<file path="config.mk">
export PLATFORM = asap7
export DESIGN_NAME = fib_job_queue
export DESIGN_NICKNAME = d
export VERILOG_FILES = /design/src/rtl/fib_job_queue.sv
export SDC_FILE = /design/constraint.sdc
export NUM_CORES = 1
export LEC_CHECK = 0
export ABC_AREA = 1
export BUFFER_PORTS_ARGS = -buffer_cell BUFx2_ASAP7_75t_R
export CORE_UTILIZATION = 56
export CORNER = WC
export CTS_CLUSTER_DIAMETER = 15
export DETAILED_ROUTE_END_ITERATION = 8
export GPL_ROUTABILITY_DRIVEN = 0
export MAX_ROUTING_LAYER = M5
export PLACE_DENSITY = 0.94
export SYNTH_ARGS = -nofsm -noshare
export SYNTH_HDL_FRONTEND = slang
export SYNTH_SLANG_ARGS = --single-unit
</file>
<file path="constraint.sdc">
# times in ps, capacitances in fF
create_clock -name clk -period 2050 [get_ports clk]
set_clock_uncertainty 15 [all_clocks]
set_input_delay 205 -clock clk [delete_from_list [all_inputs] [get_ports clk]]
set_output_delay 205 -clock clk [all_outputs]
set_load 2 [all_outputs]
</file>
<file path="src/rtl/fib_job_queue.sv">
// fib_job_queue: request FIFO and result buffer in front of the fibonacci core.
// Requests (n) arrive on a valid/ready stream and are queued in a DEPTH-entry FIFO.
// One job at a time is issued to the core with a single-cycle fib_start pulse.
// The core's ans is captured when it returns to done. It is then presented with its n
// on a valid/ready output stream.
// Optional feature macro: FIB_JOB_TAG_EN adds a 4-bit tag that travels with each job
// (in_tag -> out_tag).

module fib_job_queue #(
  parameter int DEPTH = 4
) (
  input  logic         clk,
  input  logic         reset,
  input  logic         in_valid,
  output logic         in_ready,
  input  logic [4:0]   in_n,
`ifdef FIB_JOB_TAG_EN
  input  logic [3:0]   in_tag,
  output logic [3:0]   out_tag,
`endif
  output logic         out_valid,
  input  logic         out_ready,
  output logic [120:0] out_ans,
  output logic [4:0]   out_n,
  output logic         fib_start,
  output logic [4:0]   fib_n,
  input  logic         fib_done,
  input  logic [120:0] fib_ans,
  output logic         busy
);

  localparam int AW = $clog2(DEPTH);
  localparam logic [AW:0] CNT_FULL = (AW+1)'(DEPTH);
`ifdef FIB_JOB_TAG_EN
  localparam int EW = 9;
`else
  localparam int EW = 5;
`endif

  // state     | meaning
  // IDLE      | no job outstanding; pop the head when the core is idle
  // ISSUE     | fib_start asserted for this single cycle
  // WAIT_LOW  | waiting for the core to drop its idle-level done
  // WAIT_DONE | core computing; capture ans when done returns
  // HOLD      | result presented; wait for the consumer handshake
  typedef enum logic [2:0] {
    IDLE      = 3'd0,
    ISSUE     = 3'd1,
    WAIT_LOW  = 3'd2,
    WAIT_DONE = 3'd3,
    HOLD      = 3'd4
  } state_t;

  logic [EW-1:0]  mem_q [DEPTH];
  logic [AW-1:0]  wr_ptr_q, wr_ptr_d;
  logic [AW-1:0]  rd_ptr_q, rd_ptr_d;
  logic [AW:0]    count_q, count_d;
  state_t         state_q, state_d;
  logic [4:0]     job_n_q, job_n_d;
  logic           fib_start_q, fib_start_d;
  logic           out_valid_q, out_valid_d;
  logic [120:0]   out_ans_q, out_ans_d;
  logic [4:0]     out_n_q, out_n_d;
`ifdef FIB_JOB_TAG_EN
  logic [3:0]     job_tag_q, job_tag_d;
  logic [3:0]     out_tag_q, out_tag_d;
`endif

  logic           push;
  logic           pop;
  logic [EW-1:0]  wr_entry;
  logic [EW-1:0]  head;

  assign in_ready = (count_q < CNT_FULL);
  assign push     = in_valid & in_ready;
  assign busy     = (state_q != IDLE) | (count_q != '0);
  assign head     = mem_q[rd_ptr_q];

`ifdef FIB_JOB_TAG_EN
  assign wr_entry = {in_tag, in_n};
`else
  assign wr_entry = in_n;
`endif

  // FIFO storage write; contents need no reset since count gates every read
  always_ff @(posedge clk) begin
    if (push) begin
      mem_q[wr_ptr_q] <= wr_entry;
    end
  end

  // FIFO pointer and occupancy update; pointers wrap at DEPTH naturally
  always_comb begin
    wr_ptr_d = wr_ptr_q;
    rd_ptr_d = rd_ptr_q;
    count_d  = count_q;
    if (push) begin
      wr_ptr_d = wr_ptr_q + AW'(1);
    end
    if (pop) begin
      rd_ptr_d = rd_ptr_q + AW'(1);
    end
    unique case ({push, pop})
      2'b10:   count_d = count_q + (AW+1)'(1);
      2'b01:   count_d = count_q - (AW+1)'(1);
      default: count_d = count_q;
    endcase
  end

  // Job sequencing: issue, wait out the core, capture and hold the result
  always_comb begin
    state_d     = state_q;
    pop         = 1'b0;
    job_n_d     = job_n_q;
    out_valid_d = out_valid_q;
    out_ans_d   = out_ans_q;
    out_n_d     = out_n_q;
`ifdef FIB_JOB_TAG_EN
    job_tag_d   = job_tag_q;
    out_tag_d   = out_tag_q;
`endif
    unique case (state_q)
      IDLE: begin
        if ((count_q != '0) && fib_done) begin
          pop     = 1'b1;
          job_n_d = head[4:0];
`ifdef FIB_JOB_TAG_EN
          job_tag_d = head[8:5];
`endif
          state_d = ISSUE;
        end
      end
      ISSUE: begin
        state_d = WAIT_LOW;
      end
      WAIT_LOW: begin
        // done is high while the core idles, so wait for it to fall first
        if (!fib_done) begin
          state_d = WAIT_DONE;
        end
      end
      WAIT_DONE: begin
        if (fib_done) begin
          out_ans_d   = fib_ans;
          out_n_d     = job_n_q;
`ifdef FIB_JOB_TAG_EN
          out_tag_d   = job_tag_q;
`endif
          out_valid_d = 1'b1;
          state_d     = HOLD;
        end
      end
      HOLD: begin
        if (out_ready) begin
          out_valid_d = 1'b0;
          state_d     = IDLE;
        end
      end
      default: begin
        state_d = IDLE;
      end
    endcase
    // registered start: high exactly while the FSM sits in ISSUE
    fib_start_d = (state_d == ISSUE);
  end

  // State and output registers with asynchronous reset
  always_ff @(posedge clk or posedge reset) begin
    if (reset) begin
      wr_ptr_q    <= '0;
      rd_ptr_q    <= '0;
      count_q     <= '0;
      state_q     <= IDLE;
      job_n_q     <= '0;
      fib_start_q <= 1'b0;
      out_valid_q <= 1'b0;
      out_ans_q   <= '0;
      out_n_q     <= '0;
`ifdef FIB_JOB_TAG_EN
      job_tag_q   <= '0;
      out_tag_q   <= '0;
`endif
    end else begin
      wr_ptr_q    <= wr_ptr_d;
      rd_ptr_q    <= rd_ptr_d;
      count_q     <= count_d;
      state_q     <= state_d;
      job_n_q     <= job_n_d;
      fib_start_q <= fib_start_d;
      out_valid_q <= out_valid_d;
      out_ans_q   <= out_ans_d;
      out_n_q     <= out_n_d;
`ifdef FIB_JOB_TAG_EN
      job_tag_q   <= job_tag_d;
      out_tag_q   <= out_tag_d;
`endif
    end
  end

  assign fib_start = fib_start_q;
  assign fib_n     = job_n_q;
  assign out_valid = out_valid_q;
  assign out_ans   = out_ans_q;
  assign out_n     = out_n_q;
`ifdef FIB_JOB_TAG_EN
  assign out_tag   = out_tag_q;
`endif

endmodule

</file>
==> results of run 1 <==
report_power, final:
part           total (W)  leakage [nW]  switching, W  internal (W)
Sequential      0.000160           400     0.0000297      0.000130
Combinational   0.000173           689     0.0000845     0.0000875
Clock          0.0000696           114     0.0000285     0.0000409
registers in the layout, indices dropped and copies added, names as in the netlist:
register,cells
count_q,3
out_n,5
out_ans,121
rd_ptr_q,2
mem_q,20
fib_start,1
out_valid,1
fib_n,5
state_q,3
wr_ptr_q,2
worst min-delay path, cell delays in order, from the launching register on:
cell	delay [ps]
DFFHQNx1	80
NAND2x1	16
OA21x2	24
final timing paths:
path,startpoint,end
worst max-delay path,state_q[2],out_ans[7]
max in group asynchronous,reset,out_ans[40]
worst max register to register,state_q[2],out_ans[7]
worst min-delay path,mem_q[0][1],mem_q[0][1]
worst min register to register,mem_q[0][1],mem_q[0][1]
min in group asynchronous,reset,out_ans[81]
per-stage QoR:
step	cell area, µm²	instances	util, %	total power [W]
after global placement	129.9	1204	70.16	0.0003294
final	135.8	1236	73.32	0.0004027
after floorplan	112.5	872	-	0.0002916
after detailed placement	129.9	1204	70.16	0.0003339
after global routing	135.8	1236	73.32	0.0004167
after CTS	135.8	1236	73.32	0.0004035
synthesized netlist by cell type, drive strengths merged:
cell / instances / area (µm²)
NOR2: 151 / 13.27
AND3: 4 / 0.3499
OR2: 1 / 0.08748
AND2: 4 / 0.4666
OAI21: 8 / 0.9331
AOI21: 2 / 0.2333
DFFASRHQN: 143 / 54.21
BUF: 37 / 5.234
TIEHI: 1 / 0.04374
OA31: 1 / 0.2187
OR3: 3 / 0.2624
AO21: 149 / 13.03
OA211: 1 / 0.1166
NAND3: 1 / 0.1604
DFFHQN: 20 / 5.832
AOI22: 1 / 0.1458
NAND2: 26 / 2.333
OA21: 16 / 1.633
XOR2: 5 / 0.8311
INV: 156 / 6.853
routing by layer:
layer  track usage [%]  share of wire, %  up-vias
M7                   -                 0        -
M6                   -                 0        0
M5               5.122               8.3        0
M4               4.293                14      184
M3               21.83                48      572
M2               23.07                30     3809
M1                   -                 -     2836
final cells by class:
type                    count  area [µm²]  area share [%]
clock buffers              22       4.826           3.555
well taps                 100       2.916           2.148
multi-input cells         373       34.07           25.10
clock inverters            10       1.035          0.7625
flip-flops and latches    163       60.04           44.22
inverters                 156       6.896           5.079
tie cells                 143       6.255           4.607
repair buffers            269       19.73           14.53
kinds of logic (layout without fill, tap and decap cells):
kind of cell | count (synthesis) | in the layout | share of synthesized area [%]
xor gates and xnor gates | 5 | 5 | 0.7822
DFF | 163 | 163 | 56.51
and+or+nand+nor | 190 | 190 | 15.93
other | 1 | 143 | 0.04117
AOI/OAI and AO/OA | 178 | 178 | 15.36
buffers and inverters | 193 | 457 | 11.38
==> summary.txt, run 1 <==
Synth
  – Sequential fraction of the synthesis area: 56.51%
  – Flops & latches, synth: 163
  – Yosys warns: 1
  – Mean Syn Cell Area: 0.1455 µm²
  – Cell area after synthesis: 106.2 µm²
  – Post-synthesis cell count: 730
  – Post-synth cell types: 29

Die
  – # rows: 50
  – Die width: 15.77 µm
  – Core region area: 185.2 µm²
  – # IOs: 266
  – Die height: 15.77 µm
  – Starting density of the core: 57.38%
  – Die area: 248.8 µm²

Clocking
  – Clock transition at path regs: 25 ps
  – Clock Path Buffers: 2
  – CTS buffer count: 17
  – CTS root buffer: BUFx4
  – Hold Buf Count CTS: 0
  – Clk sinks: 163
  – H-tree depth: 4
  – CTS tree: built
  – Clock Latency Late Sink: 124 ps
  – Resize count post-CTS: 0
  – # Post-CTS Setup Buffers: 0

Run status
  – Status: completed

Cells and area
  – Most common cell after layout, fill and taps aside: BUFx2
  – Filler cell count: 850
  – Area Growth Syn to Fin: 27.79%
  – Diodes inserted: 0
  – Share of layout cells above drive strength 1: 29.05%
  – Final layout net count: 1,254
  – Most frequent cells in the layout: BUFx2, INVx1, NOR2x1, AO21x1

Critical path
  – Critical Path RT: 2147 ps
  – Slowest CP cell: BUFx3
  – R2R Setup Slk: 1291 ps
  – Crit start category: flop
  – Crit path largest cell delay: 161 ps
  – Crit path DAT: 856 ps
  – CP Depth: 7
  – Critical path peak fanout: 67
  – Cell Chain, Critical Path: INVx1, NOR2x1, AND2x4, BUFx3, BUFx3, NOR2x1, AO21x1
  – Buf/Inv on CP: 3
  – R2R depth: 7
  – Family with the most delay on the worst path: buffers and inverters
  – Crit. End Element: flop
  – Crit Path Class: flop to flop

Power and ir drop
  – PD cells: 2966 mW/mm²
  – Pleak: 1202 nW
  – Worst vdd ir: 930.3 µV

STA
  – Final Hold Vio Count: 0
  – Final Max Slew Viols: 0
  – Final period util: 37.02%
  – Worst relative slew slack: 12.34%
  – Hold Slack: 83.15 ps
  – Fin crit period: 758.9 ps
  – Final setup fails: 0
  – Worst slew pin tran: 280.5 ps
  – RSZ-0062 raised after global routing: false
  – Fmax: 1.318 GHz
  – Setup TNS Final: 0 ps
  – Final worst slack: 1291 ps

Worst hold path
  – Hold Path Stages: 2
  – Worst Hold Class: flop to flop

GRT
  – First-pass GRT wire length: 3.476 mm
  – Total GRT Usage: 14.31%
  – Vias in the first global route: 6,987
  – Largest net degree at the start of global routing: 83
  – GRT overflow: 0

Drt
  – Total routed wirelength: 2.235 mm
  – DRC: 0
  – First-pass DRT Iterations: 4
  – M3 Routed Length: 1.068 mm
  – 1st-iter DRT viols: 182
  – Drt wl/cell: 1.808 µm
  – Post-DR vias/cell: 5.988
  – Routed Antenna Nets: 0
  – DR WL M4: 309 µm
  – Vias: 7,401
  – M2 WL: 670 µm

Placed design
  – # port buffers: 265
  – Place WS: 1206 ps
  – Detailed placer's ending HPWL: 1.692 mm

Job
  – Number of max-cap violations: 0
Power figures use the tool's default switching activity.
==> inputs of run 2 (changes only) <==
- CORE_UTILIZATION: 56 -> 52
- PLACE_DENSITY: 0.94 -> 0.88
- clock period: 2050 -> 710 ps (I/O delays scaled with it)
==> run 2 against run 1 <==
Net effect: register-to-register slack got worse by 1100 ps; combinational power increased to 3.1 times the previous value; sequential share of layout area decreased by 5.5 points; clock-buffer cell count decreased by 2; critical path type unchanged; largest cell class unchanged.
==> summary.txt, run 2 (synthesized netlist as in run 1, its figures left out) <==
Run status
  – Status: completed

Clocking
  – CTS tree: built
  – Clock transition at path regs: 25 ps (about the same)
  – CTS root buffer: BUFx4
  – Clk sinks: 163 (unchanged)
  – CTS buffer count: 17 (unchanged)
  – Resize count post-CTS: 0 (unchanged)
  – Clock Path Buffers: 2 (unchanged)
  – H-tree depth: 4 (unchanged)
  – Clock Latency Late Sink: 123 ps (about the same)

Die
  – # IOs: 266 (unchanged)
  – # rows: 52 (+4.0%)
  – Core region area: 200.2 µm² (+8.1%)
  – Starting density of the core: 53.08% (-4.3 points)
  – Die width: 16.29 µm (+3.3%)
  – Die height: 16.29 µm (+3.3%)
  – Die area: 265.5 µm² (+6.7%)

GRT
  – First-pass GRT wire length: 4.329 mm (+25%)
  – Total GRT Usage: 16.56% (+2.2 points)
  – Largest net degree at the start of global routing: 78 (-6.0%)
  – GRT overflow: 0 (unchanged)
  – Vias in the first global route: 8,780 (+26%)

Power and ir drop
  – PD cells: 7592 mW/mm² (+160%)
  – Worst vdd ir: 2583 µV (+180%)
  – Pleak: 1447 nW (+20%)

Cells and area
  – Most frequent cells in the layout: BUFx2, INVx1, NOR2x1, AO21x1
  – Non-Filler Instances: 1,504 (+22%)
  – Final layout net count: 1,519 (+21%)
  – Multi-input gate area: 34.07 µm² (unchanged)
  – Share of layout cells above drive strength 1: 42.57% (+14 points)
  – Register area: 60.04 µm² (unchanged)
  – Filler cell count: 712 (-16%)
  – Number of flip-flops in the largest register: 121 (unchanged)
  – Diodes inserted: 0 (unchanged)
  – Area Growth Syn to Fin: 45.84%
  – Most common cell after layout, fill and taps aside: BUFx2

Drt
  – M3 Routed Length: 1.469 mm (+38%)
  – Drt wl/cell: 1.842 µm (+1.9%)
  – Routed Antenna Nets: 0 (unchanged)
  – 1st-iter DRT viols: 265 (+46%)
  – DR WL M4: 331 µm (+7.1%)
  – DRC: 0 (unchanged)
  – First-pass DRT Iterations: 4 (unchanged)
  – M2 WL: 779 µm (+16%)
  – Total routed wirelength: 2.771 mm (+24%)
  – Vias: 8,928 (+21%)
  – Post-DR vias/cell: 5.936 (-0.86%)

STA
  – RSZ-0062 raised after global routing: false
  – Worst slew pin tran: 210.7 ps (-69.79 ps)
  – Final Max Slew Viols: 0 (unchanged)
  – Final setup fails: 0 (unchanged)
  – Fmax: 1.905 GHz (+45%)
  – Fin crit period: 524.9 ps (-234.0 ps)
  – Final Hold Vio Count: 0 (unchanged)
  – Final period util: 73.93% (+37 points)
  – Worst relative slew slack: 34.15% (+22 points)
  – Setup TNS Final: 0 ps (unchanged)

Critical path
  – Crit. End Element: flop
  – Family with the most delay on the worst path: simple AND/OR/NAND/NOR gates
  – Critical path peak fanout: 51 (-24%)
  – Crit start category: flop
  – Slowest CP cell: BUFx5
  – Worst r2r src: state_q[2]
  – R2R depth: 6 (-1)
  – Critical R2R Capture: out_ans[103]
  – R2R Setup Slk: 185 ps (-1106 ps)
  – Buf/Inv on CP: 2 (-1)
  – Crit path largest cell delay: 118 ps (-43 ps)
  – Critical Path RT: 805 ps (-1342 ps)
  – Crit Path Class: flop to flop
  – Crit path DAT: 620 ps (-236 ps)
  – Cell Chain, Critical Path: INVx1, NOR2x1, AND2x4, BUFx5, NOR2x1, AO21x1
  – Cell mode on critical path: NOR2x1

Worst hold path
  – Worst hold start: out_ready
  – Worst Hold Class: primary input to flop
  – Min-Delay Endpoint: out_valid
  – Hold Path Stages: 5 (+3)

Placed design
  – # port buffers: 265 (unchanged)
  – Cell total after placement: 1,213 (+0.75%)
  – Detailed placer's ending HPWL: 1.660 mm (-1.9%)

Job
  – Number of max-cap violations: 0 (unchanged)
==> run 2: cell count changes in the layout (fill, tap and decap cells not counted), sizes merged <==
cell	previous run	this run
BUF	291	554
CKINVDC	1	2
==> run 2: worst max-delay path by stage <==
| stage | startpoint | to | slack, ps | depth (start not counted) |
|---|---|---|---|---|
| after floorplan | reset | count_q[0] | 297 | 1 |
| after global placement | state_q[2] | out_ans[103] | 231 | 5 |
| after detailed placement | state_q[2] | out_ans[103] | 222 | 6 |
| after CTS | state_q[2] | out_ans[103] | 214 | 6 |
| after global routing | state_q[2] | out_ans[103] | 186 | 6 |
| final | state_q[2] | out_ans[103] | 185 | 6 |
==> run 2: routing by layer <==
metal  up-vias  GRT usage (%)  share of wire (%)
M6           0              -                  0
M2        4618          24.85                 28
M7           -              -                  0
M1        3365              -                  -
M3         759          28.40                 53
M4         186          3.348                 12
M5           0          5.191                6.9
==> run 2: worst min-delay path: cells and delay by family <==
kind	cells	cell delay, ps
buffers and inverters	3	66
AOI/OAI and AO/OA	1	23
and+or+nand+nor	1	12
==> run 2: power breakdown <==
group	switching [W]	internal [W]
Sequential	0.0000887	0.000376
Combinational	0.000261	0.000267
Clock	0.0000849	0.0000972
Total	0.000434	0.000740
==> run 2: per-stage QoR <==
stage	hold WS, ps	total power (W)	cell area, µm²	utilization, %	setup slack [ps]
floorplan	66.59	0.0008391	112.5	-	297.0
global placement	82.36	0.0009511	130.5	65.21	231.1
detailed placement	82.91	0.0009617	130.5	65.21	222.5
CTS	-30.21	0.001162	154.2	77.05	213.6
global route	3.034	0.001213	154.9	77.41	185.6
finish	9.233	0.001176	154.9	77.41	185.1
==> run 2: layout make-up <==
cell class                      count  share of cell area (%)
Sequential cell                   163                   38.75
Timing Repair Buffer              534                   25.27
Multi-Input combinational cell    373                   21.99
Inverter                          156                   4.470
Tie cell                          143                   4.037
Clock buffer                       20                   2.531
Tap cell                          104                   1.957
Clock inverter                     11                  0.9975
==> run 2: what timing repair did <==
action                                  in CTS  in global routing
endpoints found under the setup margin       0                  0
endpoints found under the hold margin      222                 88
setup buffers                                0                  0
hold buffers                               250                 10
==> inputs of run 3 (changes only) <==
- CORE_UTILIZATION: 52 -> 47
- PLACE_DENSITY: 0.88 -> 0.85
- clock period: 710 -> 460 ps (I/O delays scaled with it)
==> run 3 against run 2 <==
Net effect: non-clock buffer count rose by 142; sequential power rose by 53%; fmax rose by 19%; cell area rose by 7.3%; sequential share of layout area fell by 2.6 points; largest cell class unchanged; critical endpoint is now out_ans[9]; setup slack got worse by 170 ps; die area rose by 9.3%; first-iteration DRC count fell by 32%; flip-flop and latch count did not move; register-to-register slack got worse by 170 ps; core utilization fell by 2.5 points; critical path depth rose by 1; critical path type unchanged.
==> summary.txt, run 3 (synthesized netlist as in run 1, its figures left out) <==
STA
  – Final period util: 95.98% (+22 points)
  – Fin crit period: 441.5 ps (-83.41 ps)
  – Final Hold Vio Count: 0 (unchanged)
  – RSZ-0062 raised after global routing: false
  – Fmax: 2.265 GHz (+19%)
  – Final Max Slew Viols: 0 (unchanged)
  – Setup TNS Final: 0 ps (unchanged)
  – Worst relative slew slack: 49.77% (+16 points)
  – Final setup fails: 0 (unchanged)
  – Worst slew pin tran: 160.7 ps (-50.00 ps)

Clocking
  – Clock transition at path regs: 26 ps (about the same)
  – CTS buffer count: 17 (unchanged)
  – CTS root buffer: BUFx4
  – Clock Path Buffers: 2 (unchanged)
  – Clk sinks: 163 (unchanged)
  – Clock Latency Late Sink: 125 ps (+2 ps)
  – H-tree depth: 4 (unchanged)
  – CTS tree: built
  – Resize count post-CTS: 0 (unchanged)

Critical path
  – Crit path largest cell delay: 111 ps (-7 ps)
  – Buf/Inv on CP: 3 (+1)
  – Cell Chain, Critical Path: INVx1, NOR2x1, AND2x4, BUFx6f, NOR2x1, AO21x1, BUFx2
  – Crit path DAT: 518 ps (-102 ps)
  – Slowest CP cell: DFFASRHQNx1
  – Crit. End Element: flop
  – Critical Path RT: 537 ps (-269 ps)
  – Crit Path Class: flop to flop
  – Family with the most delay on the worst path: buffers and inverters
  – Cell mode on critical path: NOR2x1
  – Crit start category: flop
  – Critical path peak fanout: 39 (-24%)

Job
  – Number of max-cap violations: 0 (unchanged)

Drt
  – Drt wl/cell: 1.849 µm (+0.34%)
  – Total routed wirelength: 3.056 mm (+10%)
  – DRC: 0 (unchanged)
  – Vias: 9,583 (+7.3%)
  – Post-DR vias/cell: 5.797 (-2.3%)
  – Routed Antenna Nets: 0 (unchanged)
  – First-pass DRT Iterations: 4 (unchanged)
  – 1st-iter DRT viols: 180 (-32%)

Power and ir drop
  – Power share of the sequential group: 35.7% (-3.9 points)
  – Internal: 0.001266 W (+71%)
  – Pleak: 1619 nW (+12%)
  – Comb pwr share: 49.9% (+4.9 points)
  – Clk pwr share: 14.4% (-1.1 points)
  – Worst vdd ir: 4840 µV (+87%)
  – Psw: 0.0007261 W (+67%)
  – PD cells: 11,990 mW/mm² (+58%)
  – Sw Share: 36.41% (-0.52 points)

Cells and area
  – Filler cell count: 846 (+19%)
  – Non-Filler Instances: 1,653 (+9.9%)
  – Final layout net count: 1,661 (+9.3%)
  – Most frequent cells in the layout: BUFx2, INVx1, NOR2x1, AO21x1
  – Most common cell after layout, fill and taps aside: BUFx2
  – Diodes inserted: 0 (unchanged)
  – Area Growth Syn to Fin: 56.54%
  – Share of layout cells above drive strength 1: 47.89% (+5.3 points)
  – Number of flip-flops in the largest register: 121 (unchanged)
  – Layout Utilization: 74.87% (-2.5 points)

Die
  – Die width: 17.04 µm (+4.6%)
  – Die height: 17.04 µm (+4.6%)
  – Core region area: 222.1 µm² (+11%)
  – # IOs: 266 (unchanged)
  – Starting density of the core: 47.83% (-5.3 points)
  – # rows: 55 (+5.8%)
  – Die area: 290.2 µm² (+9.3%)

Placed design
  – Cell total after placement: 1,225 (+0.99%)
  – Detailed placer's ending HPWL: 1.694 mm (+2.1%)
  – # port buffers: 265 (unchanged)

GRT
  – Vias in the first global route: 8,670 (-1.3%)
  – First-pass GRT wire length: 4.115 mm (-4.9%)
  – GRT overflow: 0 (unchanged)
  – Largest net degree at the start of global routing: 66 (-15%)
  – Total GRT Usage: 14.52% (-2.0 points)

Worst hold path
  – Worst Hold Class: primary input to async pin

Run status
  – Status: completed
run 3: cell count changes in the layout (fill, tap and decap cells not counted), sizes merged:
cell,change
CKINVDC,+2
BUF,+143
INV,-2
run 3: worst register-to-register path, stage delays in order (launching register included):
cell and delay (ps):
DFFASRHQNx1 111, INVx1 32, NOR2x1 26, AND2x4 57, BUFx6f 72, NOR2x1 38, AO21x1 31, BUFx2 27
run 3: final cells by class:
cell class / instances / area, µm² / share of cell area, %
multi-input cells: 373 / 34.07 / 20.49
clock inverters: 11 / 1.939 / 1.166
clock buffers: 21 / 3.922 / 2.358
inverters: 156 / 6.926 / 4.164
well taps: 110 / 3.208 / 1.929
flip-flops and latches: 163 / 60.04 / 36.10
tie cells: 143 / 6.255 / 3.761
repair buffers: 676 / 49.95 / 30.03
run 3: repair_timing:
item	4_1_cts	5_1_grt
endpoints found under the hold margin	213	129
setup buffers	0	0
hold buffers	252	144
run 3: worst paths after layout:
kind / startpoint / to / slack [ps] / cells after the start
min: reset / out_ans[84] / 10 / 5
min reg2reg: mem_q[0][2] / mem_q[0][2] / 83 / 2
max in group asynchronous: reset / out_ans[53] / 271 / 6
max reg2reg: state_q[2] / out_ans[9] / 18 / 7
max: state_q[2] / out_ans[9] / 18 / 7
min in group clk: fib_done / fib_start / 11 / 5
run 3: power by group through the flow:
stage	clock, W	sequential (W)	combinational (W)
after CTS	0.000287	0.000705	0.000902
after floorplan	0	0.000694	0.000600
after detailed placement	0	0.000711	0.000778
after global routing	0.000299	0.000721	0.00104
final	0.000287	0.000712	0.000995
after global placement	0	0.000708	0.000765
run 3: layer usage:
layer | routed length, µm | global-route usage, % | up-vias
M3 | 1638 | 24.53 | 809
M2 | 872 | 20.99 | 4924
M6 | 0 | - | 0
M7 | 0 | - | -
M4 | 346 | 3.958 | 201
M5 | 198 | 4.938 | 0
M1 | - | - | 3649
run 3: metrics by stage:
step / hold WS, ps / instance area, µm² / total power (W) / worst slack (ps)
final: 9.844 / 166.3 / 0.001994 / 18.50
after global routing: 5.926 / 166.3 / 0.002057 / 5.377
after CTS: -65.68 / 155.8 / 0.001894 / 19.46
after detailed placement: 67.45 / 131.6 / 0.001489 / 56.75
after global placement: 67.17 / 131.6 / 0.001474 / 59.64
after floorplan: 41.59 / 112.5 / 0.001295 / 72.04
